`src/rtl/sm_bus.sv`:
```
// Snoop side of the MSI coherence controller: looks up broadcast bus requests in a
// direct-mapped line-state table, applies MSI snoop transitions, runs write-backs.
module sm_bus #(
  parameter int LINES    = 4,
  parameter int IDX_W    = 2,
  parameter int TAG_W    = 4,
  parameter int WB_BEATS = 2,
  localparam int BW      = $clog2(WB_BEATS) + 1
) (
  input  logic             clock,
  input  logic             reset,
  input  logic             busValid,
  input  logic [1:0]       busOp,
  input  logic [IDX_W-1:0] busIndex,
  input  logic [TAG_W-1:0] busTag,
  output logic             busReady,
  output logic             busDone,
  output logic             abortMemAccess,
  output logic             writeBack,
  output logic [BW-1:0]    wbBeat,
  input  logic             cpuUpdate,
  input  logic [IDX_W-1:0] cpuIndex,
  input  logic [TAG_W-1:0] cpuTag,
  input  logic [1:0]       cpuState,
  output logic             cpuReady,
  output logic [1:0]       snoopState,
  output logic             protocolError
);
  typedef enum logic [1:0] {IDLE, WB, DONE} state_t;

  // Resolved outcome of a snoop, decided once at acceptance.
  typedef struct packed {
    logic [IDX_W-1:0] idx;
    logic             hit;
    logic [1:0]       nst;
    logic             wb;
    logic             perr;
  } cap_t;

  localparam logic [1:0] ST_I = 2'b00, ST_S = 2'b01, ST_M = 2'b10;
  localparam logic [1:0] OP_RD = 2'b01, OP_WR = 2'b10, OP_INV = 2'b11;

  state_t           state, nxt;
  cap_t             cap, cap_d, cur;
  logic [BW-1:0]    beat;
  logic [TAG_W-1:0] tagq [LINES];
  logic [1:0]       stq  [LINES];
  logic [1:0]       ent_st;
  logic             accept, hit, enter_done;

  assign ent_st = stq[busIndex];
  assign hit    = (ent_st != ST_I) && (tagq[busIndex] == busTag);
  assign accept = busValid && busReady && (busOp != 2'b00);

  always_comb begin
    cap_d      = '0;
    cap_d.idx  = busIndex;
    cap_d.hit  = hit;
    if (hit) begin
      if (ent_st == ST_S) begin
        cap_d.nst = (busOp == OP_RD) ? ST_S : ST_I;
      end else if (ent_st == ST_M) begin
        cap_d.nst  = (busOp == OP_RD) ? ST_S : ST_I;
        cap_d.wb   = (busOp != OP_INV);
        cap_d.perr = (busOp == OP_INV);
      end
    end
  end

  always_comb begin
    nxt = state;
    case (state)
      IDLE: if (accept) nxt = cap_d.wb ? WB : DONE;
      WB:   if (beat == BW'(WB_BEATS - 1)) nxt = DONE;
      DONE: nxt = IDLE;
      default: nxt = IDLE;
    endcase
  end

  // Going IDLE->DONE the captured register isn't loaded yet, so use the live decode.
  assign cur        = (state == IDLE) ? cap_d : cap;
  assign enter_done = (nxt == DONE) && (state != DONE);

  always_ff @(posedge clock) begin
    if (reset) begin
      state      <= IDLE;
      cap        <= '0;
      beat       <= '0;
      snoopState <= ST_I;
      for (int i = 0; i < LINES; i++) begin
        tagq[i] <= '0;
        stq[i]  <= ST_I;
      end
    end else begin
      state <= nxt;
      if (accept) cap <= cap_d;
      beat <= (state == WB) ? beat + BW'(1) : '0;
      if (cpuUpdate && cpuReady) begin
        tagq[cpuIndex] <= cpuTag;
        stq[cpuIndex]  <= (cpuState == 2'b11) ? ST_I : cpuState;
      end
      if (enter_done) begin
        snoopState <= cur.nst;
        if (cur.hit) stq[cur.idx] <= cur.nst;
      end
    end
  end

  assign busReady       = (state == IDLE);
  assign busDone        = (state == DONE);
  assign abortMemAccess = (state == DONE) && cap.wb;
  assign protocolError  = (state == DONE) && cap.perr;
  assign writeBack      = (state == WB);
  assign wbBeat         = (state == WB) ? beat : '0;
  assign cpuReady       = (state == IDLE) && !(busValid && (busIndex == cpuIndex));
endmodule

```
`config.mk`:
```
export PLATFORM = asap7
export DESIGN_NAME = sm_bus
export DESIGN_NICKNAME = d
export VERILOG_FILES = /design/src/rtl/sm_bus.sv
export SDC_FILE = /design/constraint.sdc
export NUM_CORES = 1
export LEC_CHECK = 0
export BUFFER_PORTS_ARGS = -buffer_cell BUFx2_ASAP7_75t_R
export CAP_MARGIN = 25
export CELL_PAD_IN_SITES_DETAIL_PLACEMENT = 1
export CELL_PAD_IN_SITES_GLOBAL_PLACEMENT = 2
export CORE_AREA = 1.2 1.2 10.2 10.4
export CORNER = TC
export CTS_CLUSTER_DIAMETER = 15
export DETAILED_ROUTE_END_ITERATION = 16
export DIE_AREA = 0 0 11.4 11.6
export PLACE_DENSITY = 0.9
export REMOVE_ABC_BUFFERS = 1
export SLEW_MARGIN = 25
export SYNTH_ARGS = -nofsm -noshare
export SYNTH_HDL_FRONTEND = slang
export SYNTH_SLANG_ARGS = --single-unit
export TNS_END_PERCENT = 5
```
`constraint.sdc`:
```
# times in ps, capacitances in fF
create_clock -name clock -period 515 [get_ports clock]
set_clock_uncertainty 10 [all_clocks]
set_input_delay 103 -clock clock [delete_from_list [all_inputs] [get_ports clock]]
set_output_delay 103 -clock clock [all_outputs]
set_load 2 [all_outputs]
```
Yosys cells after proc, flatten, opt, wreduce, memory -nomap -nowiden --
Memory sizes are Yosys's and may differ from the RTL's. Index checks and enable logic that the tools add are counted.
Word-level totals: register bits after elaboration 13, memory bits (writable) 24, input port bits 20, output and inout port bits 10, word-level logic and storage cells 72, memories kept 2
Cells by class: add/subtract/negate cells 1, equality and inequality tests 13, muxes and demuxes 30, bitwise gates (word level) 1, reduce and logical (&&, ||, !) cells 17
Memories:
- tagq | depth 4, bits a word 4, rd ports 1, clocked after Yosys merged registers in 0, wr ports 4, RTL line 46 | logic [TAG_W-1:0] tagq [LINES];
- stq | depth 4, bits a word 2, rd ports 1, clocked after Yosys merged registers in 0, wr ports 4, RTL line 47 | logic [1:0] stq [LINES];
Operator list (number):
- two-way mux 2 bit | 12
- two-way mux 1 bit | 13
- == test 2 bit, second input constant | 5
- logical AND 1 bit | 9
- == test 2 x 1 -> 1 bit, second input constant | 4
- two-way mux 4 bit | 2
- two-way mux 7 bit | 1
- OR reduction 2 bit | 3
- == test 4 bit | 1
- != test 2 bit, second input constant | 2
- case mux 2 bit (2 select lines) | 1
- nonzero test 2 bit | 2
- OR reduction 4 bit | 1
- two-way mux 3 bit | 1
- adder 2 x 1 -> 2 bit, second input constant | 1
- == test 2 bit | 1
- zero test 2 bit | 1
- zero test 1 bit | 1
- inverter 1 bit | 1

Longest topological paths before layout --
Gate-level depths: netlist of run 1.
depth in word-level cells 15, depth in mapped cells 10

Worst setup path after synthesis of run 1 --
OpenSTA, ideal clock, no wires.
path kind input to register, start input busIndex[1], end memory stq[1][0], setup time 21.5 ps, data arrival time 367.6 ps, data required time 483.5 ps, path slack 115.9 ps, stages 9, path buffers 1, cell sequence BUFx6f AND2x2 AO21x1 AND3x1 OR4x1 OR4x1 OA31x2 OR4x1 NAND3x1
RTL lines:
- start, declared | RTL line 14 | input logic [IDX_W-1:0] busIndex,
- end, declared | RTL line 47

==> flow_metrics.py, run 1 <==
metrics = {
    "cts": {
        "cts_resizes": 0,
        "clock_tree_from_tritoncts": "done",
        "clkTransAtPathRegs_ps": 40,
        "holdBufCountCts": 0,
        "post_cts.repair.setup_buffers": 0,
        "clock_latency_ps": 56,
        "cts_buffers": 5,
        "htree_levels": 2,
        "cts_root_buf": "BUFx2_ASAP7_75t_R",
        "clock_sink_count": 35,
        "cts.path.max_buffers": 2,
    },
    "power": {
        "post-layout-total-power_mw": 0.206,
        "share_clk_of_total_power": 0.399,
        "seqPwrFrac": 0.418,
        "power.ir.vdd_worst_v": 0.00151,
        "leakage_nw": 31.6,
        "power_density_nw_per_um2": 5640,
        "netSwitchingFraction": 0.271,
        "net-switching-power_mw": 0.0557,
        "combPwrFrac": 0.183,
        "power.internal_mw": 0.150,
    },
    "logic_synthesis": {
        "yosysTopAreaCell": "DFFHQNx1_ASAP7_75t_R",
        "synth-seq-cells": 35,
        "post_synth_xor_area_fraction": 0.0253,
        "synth_ff_type": "DFFHQNx1_ASAP7_75t_R",
        "post_synthesis_share_of_cell_area_spent_on_full_adders_half_adders_and_majority_gates": 0,
        "synth_top_cells_by_area": "DFFHQNx1_ASAP7_75t_R, NAND2x1_ASAP7_75t_R, AND3x1_ASAP7_75t_R",
        "synth_cells": 258,
        "async_flop_share": 0,
        "synthSimpleGateAreaFrac": 0.312,
        "yosysWarnings": 1,
        "synth_comb_area_leader": "simple AND/OR/NAND/NOR gates",
        "synth.lib_cells_used.distinct": 32,
        "yosys.area.top_type_share": 0.323,
        "ys_seq_area_frac": 0.323,
        "synth_compound_gate_area_share": 0.268,
        "synth.avg_cell_area_um2": 0.123,
        "cell_area_after_synthesis_um2": 31.6,
    },
    "grt": {
        "grt.overflow.total": 0,
        "groute.usage.overall": 0.0632,
        "vias_in_the_first_global_route": 2259,
        "grt_pass1_wl_mm": 1.08,
        "grt_start_max_net_pins": 24,
    },
    "finish": {
        "final_nets": 307,
        "area_growth_syn_to_layout_pct": 15.3,
        "antenna_cells_inserted": 0,
        "drive_above_1_share": 0.344,
        "fin_util": 0.460,
    },
    "die": {
        "initial_utilization": 0.399,
        "design.die.area_um2": 132,
        "placeableCoreArea_um2": 79.4,
        "die_w_um": 11.4,
        "fp.dieH_um": 11.6,
        "top_level_ports": 30,
        "floorplan.rows": 33,
    },
    "route": {
        "drtPass1Iterations": 3,
        "wire_per_inst_um": 1.90,
        "drt.antenna.violating_nets": 0,
        "post-route-drc-count": 0,
        "drt-total-wl_um": 673,
        "drt-initial-drc-count": 40,
        "via_count": 2315,
        "post_drt_via_cell_ratio": 6.54,
    },
    "setup_path": {
        "start_kind": "flip-flop",
        "regToRegEndpoint": "stq[2][1]$_SDFFCE_PP0P_",
        "rr_startpoint": "state[1]$_SDFF_PP0_",
        "critPathMaxFanout": 12,
        "setup.worst_path.end_class": "flip-flop",
        "critical_path_class": "reg -> reg",
        "worst_ep_arrival_time_ps": 439,
        "r2r_slack_ps": 106,
        "reg2regPathDepth": 9,
        "required_ps": 545,
    },
    "hold_path": {
        "hold_path.startpoint": "cpuTag[3]",
        "hold_path_depth": 2,
        "min_path_type": "in -> reg",
        "worst_hold_path.endpoint": "tagq[3][3]$_DFFE_PP_",
    },
    "run_status": {
        "status": "finished clean",
    },
    "timing": {
        "unrepaired_setup_endpoints_after_global_routing": "no",
        "timing_worst_slew_pin_value_ps": 125,
        "post-route-min-period_ps": 409,
        "whs_ps": 54.0,
        "slew_headroom": 0.611,
        "period_share": 0.794,
        "fmax_mhz": 2450,
        "final-hold-violation-count": 0,
        "finalSetupViolations": 0,
        "drv_slew": 0,
        "timing.setup.tns_ps": 0,
    },
    "job": {
        "max-cap-violations": 0,
    },
    "placement": {
        "port_buffers": 28,
        "routabilityCongestion": 0.529,
        "dp_hpwl_um": 520,
    },
}
worst max-delay path, stage by stage, from the launching register on:
cell                  delay (ps)
DFFHQNx1_ASAP7_75t_R          74
NAND2x1_ASAP7_75t_R           49
INVx1_ASAP7_75t_R             37
OA31x2_ASAP7_75t_R            44
NAND2x1_ASAP7_75t_R           15
OR2x2_ASAP7_75t_R             25
OR3x1_ASAP7_75t_R             67
INVx1_ASAP7_75t_R             19
OR3x1_ASAP7_75t_R             34
OAI22x1_ASAP7_75t_R           16
through the flow:
| stage | instance area (µm²) | setup WS [ps] | instances |
|---|---|---|---|
| floorplan | 30.9 | 120 | 249 |
| global placement | 35.1 | 57.1 | 346 |
| detailed placement | 35.1 | 52.9 | 346 |
| CTS | 36.5 | 105 | 354 |
| global route | 36.5 | 89.1 | 354 |
| finish | 36.5 | 106 | 354 |
per-layer routing:
layer  track usage  routed length (µm)  vias up
M7               0                   0        -
M6               0                   0        0
M5          0.0204                  18        0
M4          0.0182                  38       13
M3           0.122                 312       87
M2           0.146                 304     1262
M1               -                   -      953
how the worst max path moves through the flow:
stage,cells past startpoint,slack (ps),to,startpoint
2_1_floorplan,8,120,stq[1][0]$_DFFE_PP_,busIndex[0]
3_3_place_gp,9,57,stq[0][0]$_DFFE_PP_,busIndex[1]
3_5_place_dp,9,53,stq[1][0]$_DFFE_PP_,busIndex[1]
4_1_cts,9,105,stq[2][1]$_SDFFCE_PP0P_,state[1]$_SDFF_PP0_
5_1_grt,9,89,stq[2][1]$_SDFFCE_PP0P_,state[1]$_SDFF_PP0_
6_report,9,106,stq[2][1]$_SDFFCE_PP0P_,state[1]$_SDFF_PP0_
sequential cells by signal, summed over array words and instances, names as in the netlist:
| signal | cells |
|---|---|
| snoopState | 1 |
| stq | 8 |
| state | 2 |
| tagq | 16 |
| beat | 2 |
| cap | 6 |
synth_stat cells, types with 2 or more instances:
cell type              n
XNOR2x2_ASAP7_75t_R    2
NAND3x1_ASAP7_75t_R    3
OAI21x1_ASAP7_75t_R    9
NOR2x1_ASAP7_75t_R     9
DFFHQNx1_ASAP7_75t_R  35
XOR2x2_ASAP7_75t_R     3
INVx1_ASAP7_75t_R     31
OR2x2_ASAP7_75t_R      6
AND5x1_ASAP7_75t_R     2
NAND2x1_ASAP7_75t_R   21
BUFx2_ASAP7_75t_R      7
OAI22x1_ASAP7_75t_R    3
AND3x1_ASAP7_75t_R    20
NOR3x1_ASAP7_75t_R     6
AND2x2_ASAP7_75t_R    13
OA31x2_ASAP7_75t_R     2
OR3x1_ASAP7_75t_R     14
AO22x1_ASAP7_75t_R     4
AOI21x1_ASAP7_75t_R    7
OA211x2_ASAP7_75t_R   11
OA21x2_ASAP7_75t_R    17
OR4x1_ASAP7_75t_R      8
AO31x2_ASAP7_75t_R     3
AO21x1_ASAP7_75t_R    14
power by group through the flow:
stage	Clock (mW)	Sequential [mW]	Combinational, mW
2_1_floorplan	0	0.0893	0.0271
3_3_place_gp	0	0.0897	0.0375
3_5_place_dp	0	0.0897	0.0378
4_1_cts	0.0831	0.0860	0.0379
5_1_grt	0.0854	0.0861	0.0398
6_report	0.0821	0.0859	0.0378
layout by cell type (no fill, tap or decap), types with 3 or more instances in the layout:
cell type,n
AND2x2_ASAP7_75t_R,13
AO21x1_ASAP7_75t_R,14
INVx1_ASAP7_75t_R,31
AO31x2_ASAP7_75t_R,3
OA21x2_ASAP7_75t_R,17
AOI21x1_ASAP7_75t_R,7
BUFx3_ASAP7_75t_R,3
OR4x1_ASAP7_75t_R,8
NOR2x1_ASAP7_75t_R,9
BUFx2_ASAP7_75t_R,33
NAND3x1_ASAP7_75t_R,3
XOR2x2_ASAP7_75t_R,3
OR3x1_ASAP7_75t_R,14
OAI21x1_ASAP7_75t_R,9
AO22x1_ASAP7_75t_R,4
OAI22x1_ASAP7_75t_R,3
NOR3x1_ASAP7_75t_R,6
NAND2x1_ASAP7_75t_R,21
AND3x1_ASAP7_75t_R,20
DFFHQNx1_ASAP7_75t_R,35
OA211x2_ASAP7_75t_R,11
OR2x2_ASAP7_75t_R,6
layout make-up:
| type | instances | area, µm² |
|---|---|---|
| Fill cell | 534 | 42.9 |
| Multi-Input combinational cell | 180 | 19.1 |
| Sequential cell | 35 | 10.2 |
| Timing Repair Buffer | 31 | 2.30 |
| Tap cell | 66 | 1.92 |
| Inverter | 33 | 1.50 |
| Clock buffer | 7 | 1.24 |
| Clock inverter | 1 | 0.117 |
| Tie cell | 1 | 0.0437 |
cells by family after synthesis:
| logic type | count (synthesis) |
|---|---|
| flip-flops | 35 |
| AND/OR/NAND/NOR | 103 |
| AO/OA/AOI/OAI | 72 |
| XOR/XNOR | 5 |
| other | 1 |
| buffers and inverters | 42 |
Power figures use the tool's default switching activity.
==> run 2, diff against run 1 <==
--- a/config.mk
+++ b/config.mk
@@ -5,16 +5,17 @@
 export SDC_FILE = /design/constraint.sdc
 export NUM_CORES = 1
 export LEC_CHECK = 0
+export ABC_AREA = 1
 export BUFFER_PORTS_ARGS = -buffer_cell BUFx2_ASAP7_75t_R
 export CAP_MARGIN = 25
 export CELL_PAD_IN_SITES_DETAIL_PLACEMENT = 1
 export CELL_PAD_IN_SITES_GLOBAL_PLACEMENT = 2
-export CORE_AREA = 1.2 1.2 10.2 10.4
+export CORE_AREA = 1.2 1.2 11 11.2
 export CORNER = TC
 export CTS_CLUSTER_DIAMETER = 15
 export DETAILED_ROUTE_END_ITERATION = 16
-export DIE_AREA = 0 0 11.4 11.6
-export PLACE_DENSITY = 0.9
+export DIE_AREA = 0 0 12.2 12.4
+export PLACE_DENSITY = 0.84
 export REMOVE_ABC_BUFFERS = 1
 export SLEW_MARGIN = 25
 export SYNTH_ARGS = -nofsm -noshare
==> constraint.sdc (replaced) <==
# times in ps, capacitances in fF
create_clock -name clock -period 393 [get_ports clock]
set_clock_uncertainty 10 [all_clocks]
set_input_delay 78.6 -clock clock [delete_from_list [all_inputs] [get_ports clock]]
set_output_delay 78.6 -clock clock [all_outputs]
set_load 2 [all_outputs]
==> flow_metrics.py, run 2 <==
metrics = {
    "grt": {
        "groute.usage.overall": 0.0601,
        "grt_start_max_net_pins": 15,
        "grt.overflow.total": 0,
        "vias_in_the_first_global_route": 2456,
        "grt_pass1_wl_mm": 1.16,
    },
    "cts": {
        "post_cts.repair.setup_buffers": 0,
        "clkTransAtPathRegs_ps": 37,
        "cts_buffers": 5,
        "clock_sink_count": 35,
        "clock_latency_ps": 54,
        "cts.path.max_buffers": 2,
        "holdBufCountCts": 0,
        "cts_root_buf": "BUFx2_ASAP7_75t_R",
        "clock_tree_from_tritoncts": "done",
        "htree_levels": 2,
        "cts_resizes": 0,
    },
    "timing": {
        "unrepaired_setup_endpoints_after_global_routing": "no",
        "timing_worst_slew_pin_value_ps": 59.8,
        "slew_headroom": 0.813,
        "timing.setup.tns_ps": 0,
        "final-hold-violation-count": 0,
        "period_share": 0.823,
        "finalSetupViolations": 0,
        "drv_slew": 0,
        "fmax_mhz": 3090,
        "fin_ws_ps": 69.5,
        "post-route-min-period_ps": 323,
    },
    "finish": {
        "biggestRegsByFlops": "tagq x16, stq x8, cap x6",
        "layout.cells.most_common": "INVx1_ASAP7_75t_R",
        "final_nets": 355,
        "largest-register": "tagq",
        "layout.cells.most_common_list": "INVx1_ASAP7_75t_R, NOR2x1_ASAP7_75t_R, DFFHQNx1_ASAP7_75t_R, NAND2x1_ASAP7_75t_R, BUFx2_ASAP7_75t_R",
        "antenna_cells_inserted": 0,
        "area_growth_syn_to_layout_pct": 12.9,
        "drive_above_1_share": 0.220,
        "largest_register_ffs": 16,
        "fin_util": 0.409,
        "final-instance-count-excl-fill": 408,
        "layout.filler_cells": 637,
    },
    "logic_synthesis": {
        "synthMostInstantiatedCell": "INVx1_ASAP7_75t_R",
        "yosys-top-cells-count": "INVx1_ASAP7_75t_R, NOR2x1_ASAP7_75t_R, DFFHQNx1_ASAP7_75t_R, NAND2x1_ASAP7_75t_R",
        "synth_ff_type": "DFFHQNx1_ASAP7_75t_R",
        "synth_cells": 299,
        "ys_seq_area_frac": 0.298,
        "synth_compound_gate_area_share": 0.282,
        "synth-seq-cells": 35,
        "synth_comb_area_leader": "compound AO/OA/AOI/OAI gates",
        "async_flop_share": 0,
        "synth_top_cells_by_area": "DFFHQNx1_ASAP7_75t_R, NOR2x1_ASAP7_75t_R, NAND2x1_ASAP7_75t_R",
        "post_synth_xor_area_fraction": 0.00980,
        "synthSimpleGateAreaFrac": 0.276,
        "yosysTopAreaCell": "DFFHQNx1_ASAP7_75t_R",
        "synth.lib_cells_used.distinct": 29,
        "yosysWarnings": 1,
        "synth.avg_cell_area_um2": 0.114,
        "post_synthesis_share_of_cell_area_spent_on_full_adders_half_adders_and_majority_gates": 0,
        "yosys.area.top_type_share": 0.298,
        "cell_area_after_synthesis_um2": 34.2,
    },
    "job": {
        "max-cap-violations": 0,
    },
    "setup_path": {
        "required_ps": 304,
        "critical_path_class": "reg -> out",
        "critical_path.slowest_cell": "DFFHQNx1_ASAP7_75t_R",
        "setup.worst_path.end_class": "output pin",
        "path_buf_inv": 1,
        "critPathMaxStageDelay_ps": 73,
        "start_kind": "flip-flop",
        "critPathMaxFanout": 10,
        "crit_family": "flip-flops",
        "worst_ep_arrival_time_ps": 235,
        "crit_path_cell_trace": "AND2x2 > OA21x2 > BUFx2",
    },
    "route": {
        "m4RoutedLength_um": 32,
        "drtPass1Iterations": 2,
        "wl_m2_um": 314,
        "detailroute.wirelength.m3_um": 341,
        "drt-initial-drc-count": 23,
        "drt-total-wl_um": 725,
        "post_drt_via_cell_ratio": 5.95,
        "wire_per_inst_um": 1.78,
        "via_count": 2429,
        "drt.antenna.violating_nets": 0,
        "top_layer_used": "M5",
        "post-route-drc-count": 0,
    },
    "die": {
        "design.die.area_um2": 151,
        "top_level_ports": 30,
        "die_w_um": 12.2,
        "fp.dieH_um": 12.4,
        "floorplan.rows": 36,
        "placeableCoreArea_um2": 94.5,
        "initial_utilization": 0.362,
    },
    "run_status": {
        "status": "finished clean",
    },
    "placement": {
        "routabilityCongestion": 0.529,
        "pre_cts_ws_ps": 10.6,
        "dp_hpwl_um": 578,
        "dp.cells": 400,
        "port_buffers": 28,
    },
    "power": {
        "power.ir.vdd_worst_v": 0.00144,
        "leakage_nw": 31.0,
        "power_density_nw_per_um2": 5900,
    },
    "hold_path": {
        "min_path_type": "in -> reg",
    },
}
==> run 2: cell count changes after synthesis, moves of 9 or more <==
cell                 previous run  this run
INVx1_ASAP7_75t_R              31        63
NOR2x1_ASAP7_75t_R              9        39
AOI21x1_ASAP7_75t_R             7        23
OAI21x1_ASAP7_75t_R             9        23
NAND2x1_ASAP7_75t_R            21        34
OR3x1_ASAP7_75t_R              14         1
AO22x1_ASAP7_75t_R              4        16
OA21x2_ASAP7_75t_R             17         7
OA211x2_ASAP7_75t_R            11         2
==> run 2: layout make-up <==
type                       count  area (µm²)  share of cell area
tap                           72        2.10              0.0544
timing repair buffer          37        3.00              0.0778
clock inverter                 1      0.0729             0.00189
tie                            1      0.0437             0.00113
clock buffer                   7       0.685              0.0177
inverter                      67        3.06              0.0793
multi-input combinational    188        19.4               0.504
sequential                    35        10.2               0.264
==> run 2: metrics by stage <==
step / power (mW) / instance area (µm²) / hold slack (ps)
2_1_floorplan: 0.150 / 32.8 / 42.2
3_3_place_gp: 0.165 / 37.9 / 44.6
3_5_place_dp: 0.165 / 37.9 / 45.2
4_1_cts: 0.230 / 38.6 / 32.8
5_1_grt: 0.235 / 38.6 / 31.3
6_report: 0.228 / 38.6 / 33.7
==> run 2: report_power, final <==
group	total (mW)	internal, mW	switching, mW
logic	0.0486	0.0183	0.0304
registers	0.112	0.109	0.00240
clock network	0.0675	0.0292	0.0382
total	0.228	0.157	0.0710
==> run 2: final timing paths <==
check	start	endpoint	slack [ps]	depth (start not counted)
worst max register to register	state[1]$_SDFF_PP0_	tagq[1][3]$_SDFFCE_PN0P_	76	8
worst max-delay path	state[1]$_SDFF_PP0_	cpuReady	70	3
worst min register to register	cap[6]$_SDFFE_PP0P_	cap[6]$_SDFFE_PP0P_	44	1
worst min-delay path	cpuTag[0]	tagq[3][0]$_DFFE_PP_	34	2
==> run 2: cell families after synthesis <==
| family | Yosys count |
|---|---|
| buffers and inverters | 75 |
| AND/OR/NAND/NOR | 103 |
| flip-flops | 35 |
| other | 1 |
| AO/OA/AOI/OAI | 83 |
| XOR/XNOR | 2 |
==> run 2: layer usage <==
layer,up-vias,GRT usage
M7,-,0
M1,1011,-
M4,29,0.00891
M5,0,0.0236
M2,1312,0.139
M3,77,0.121
M6,0,0
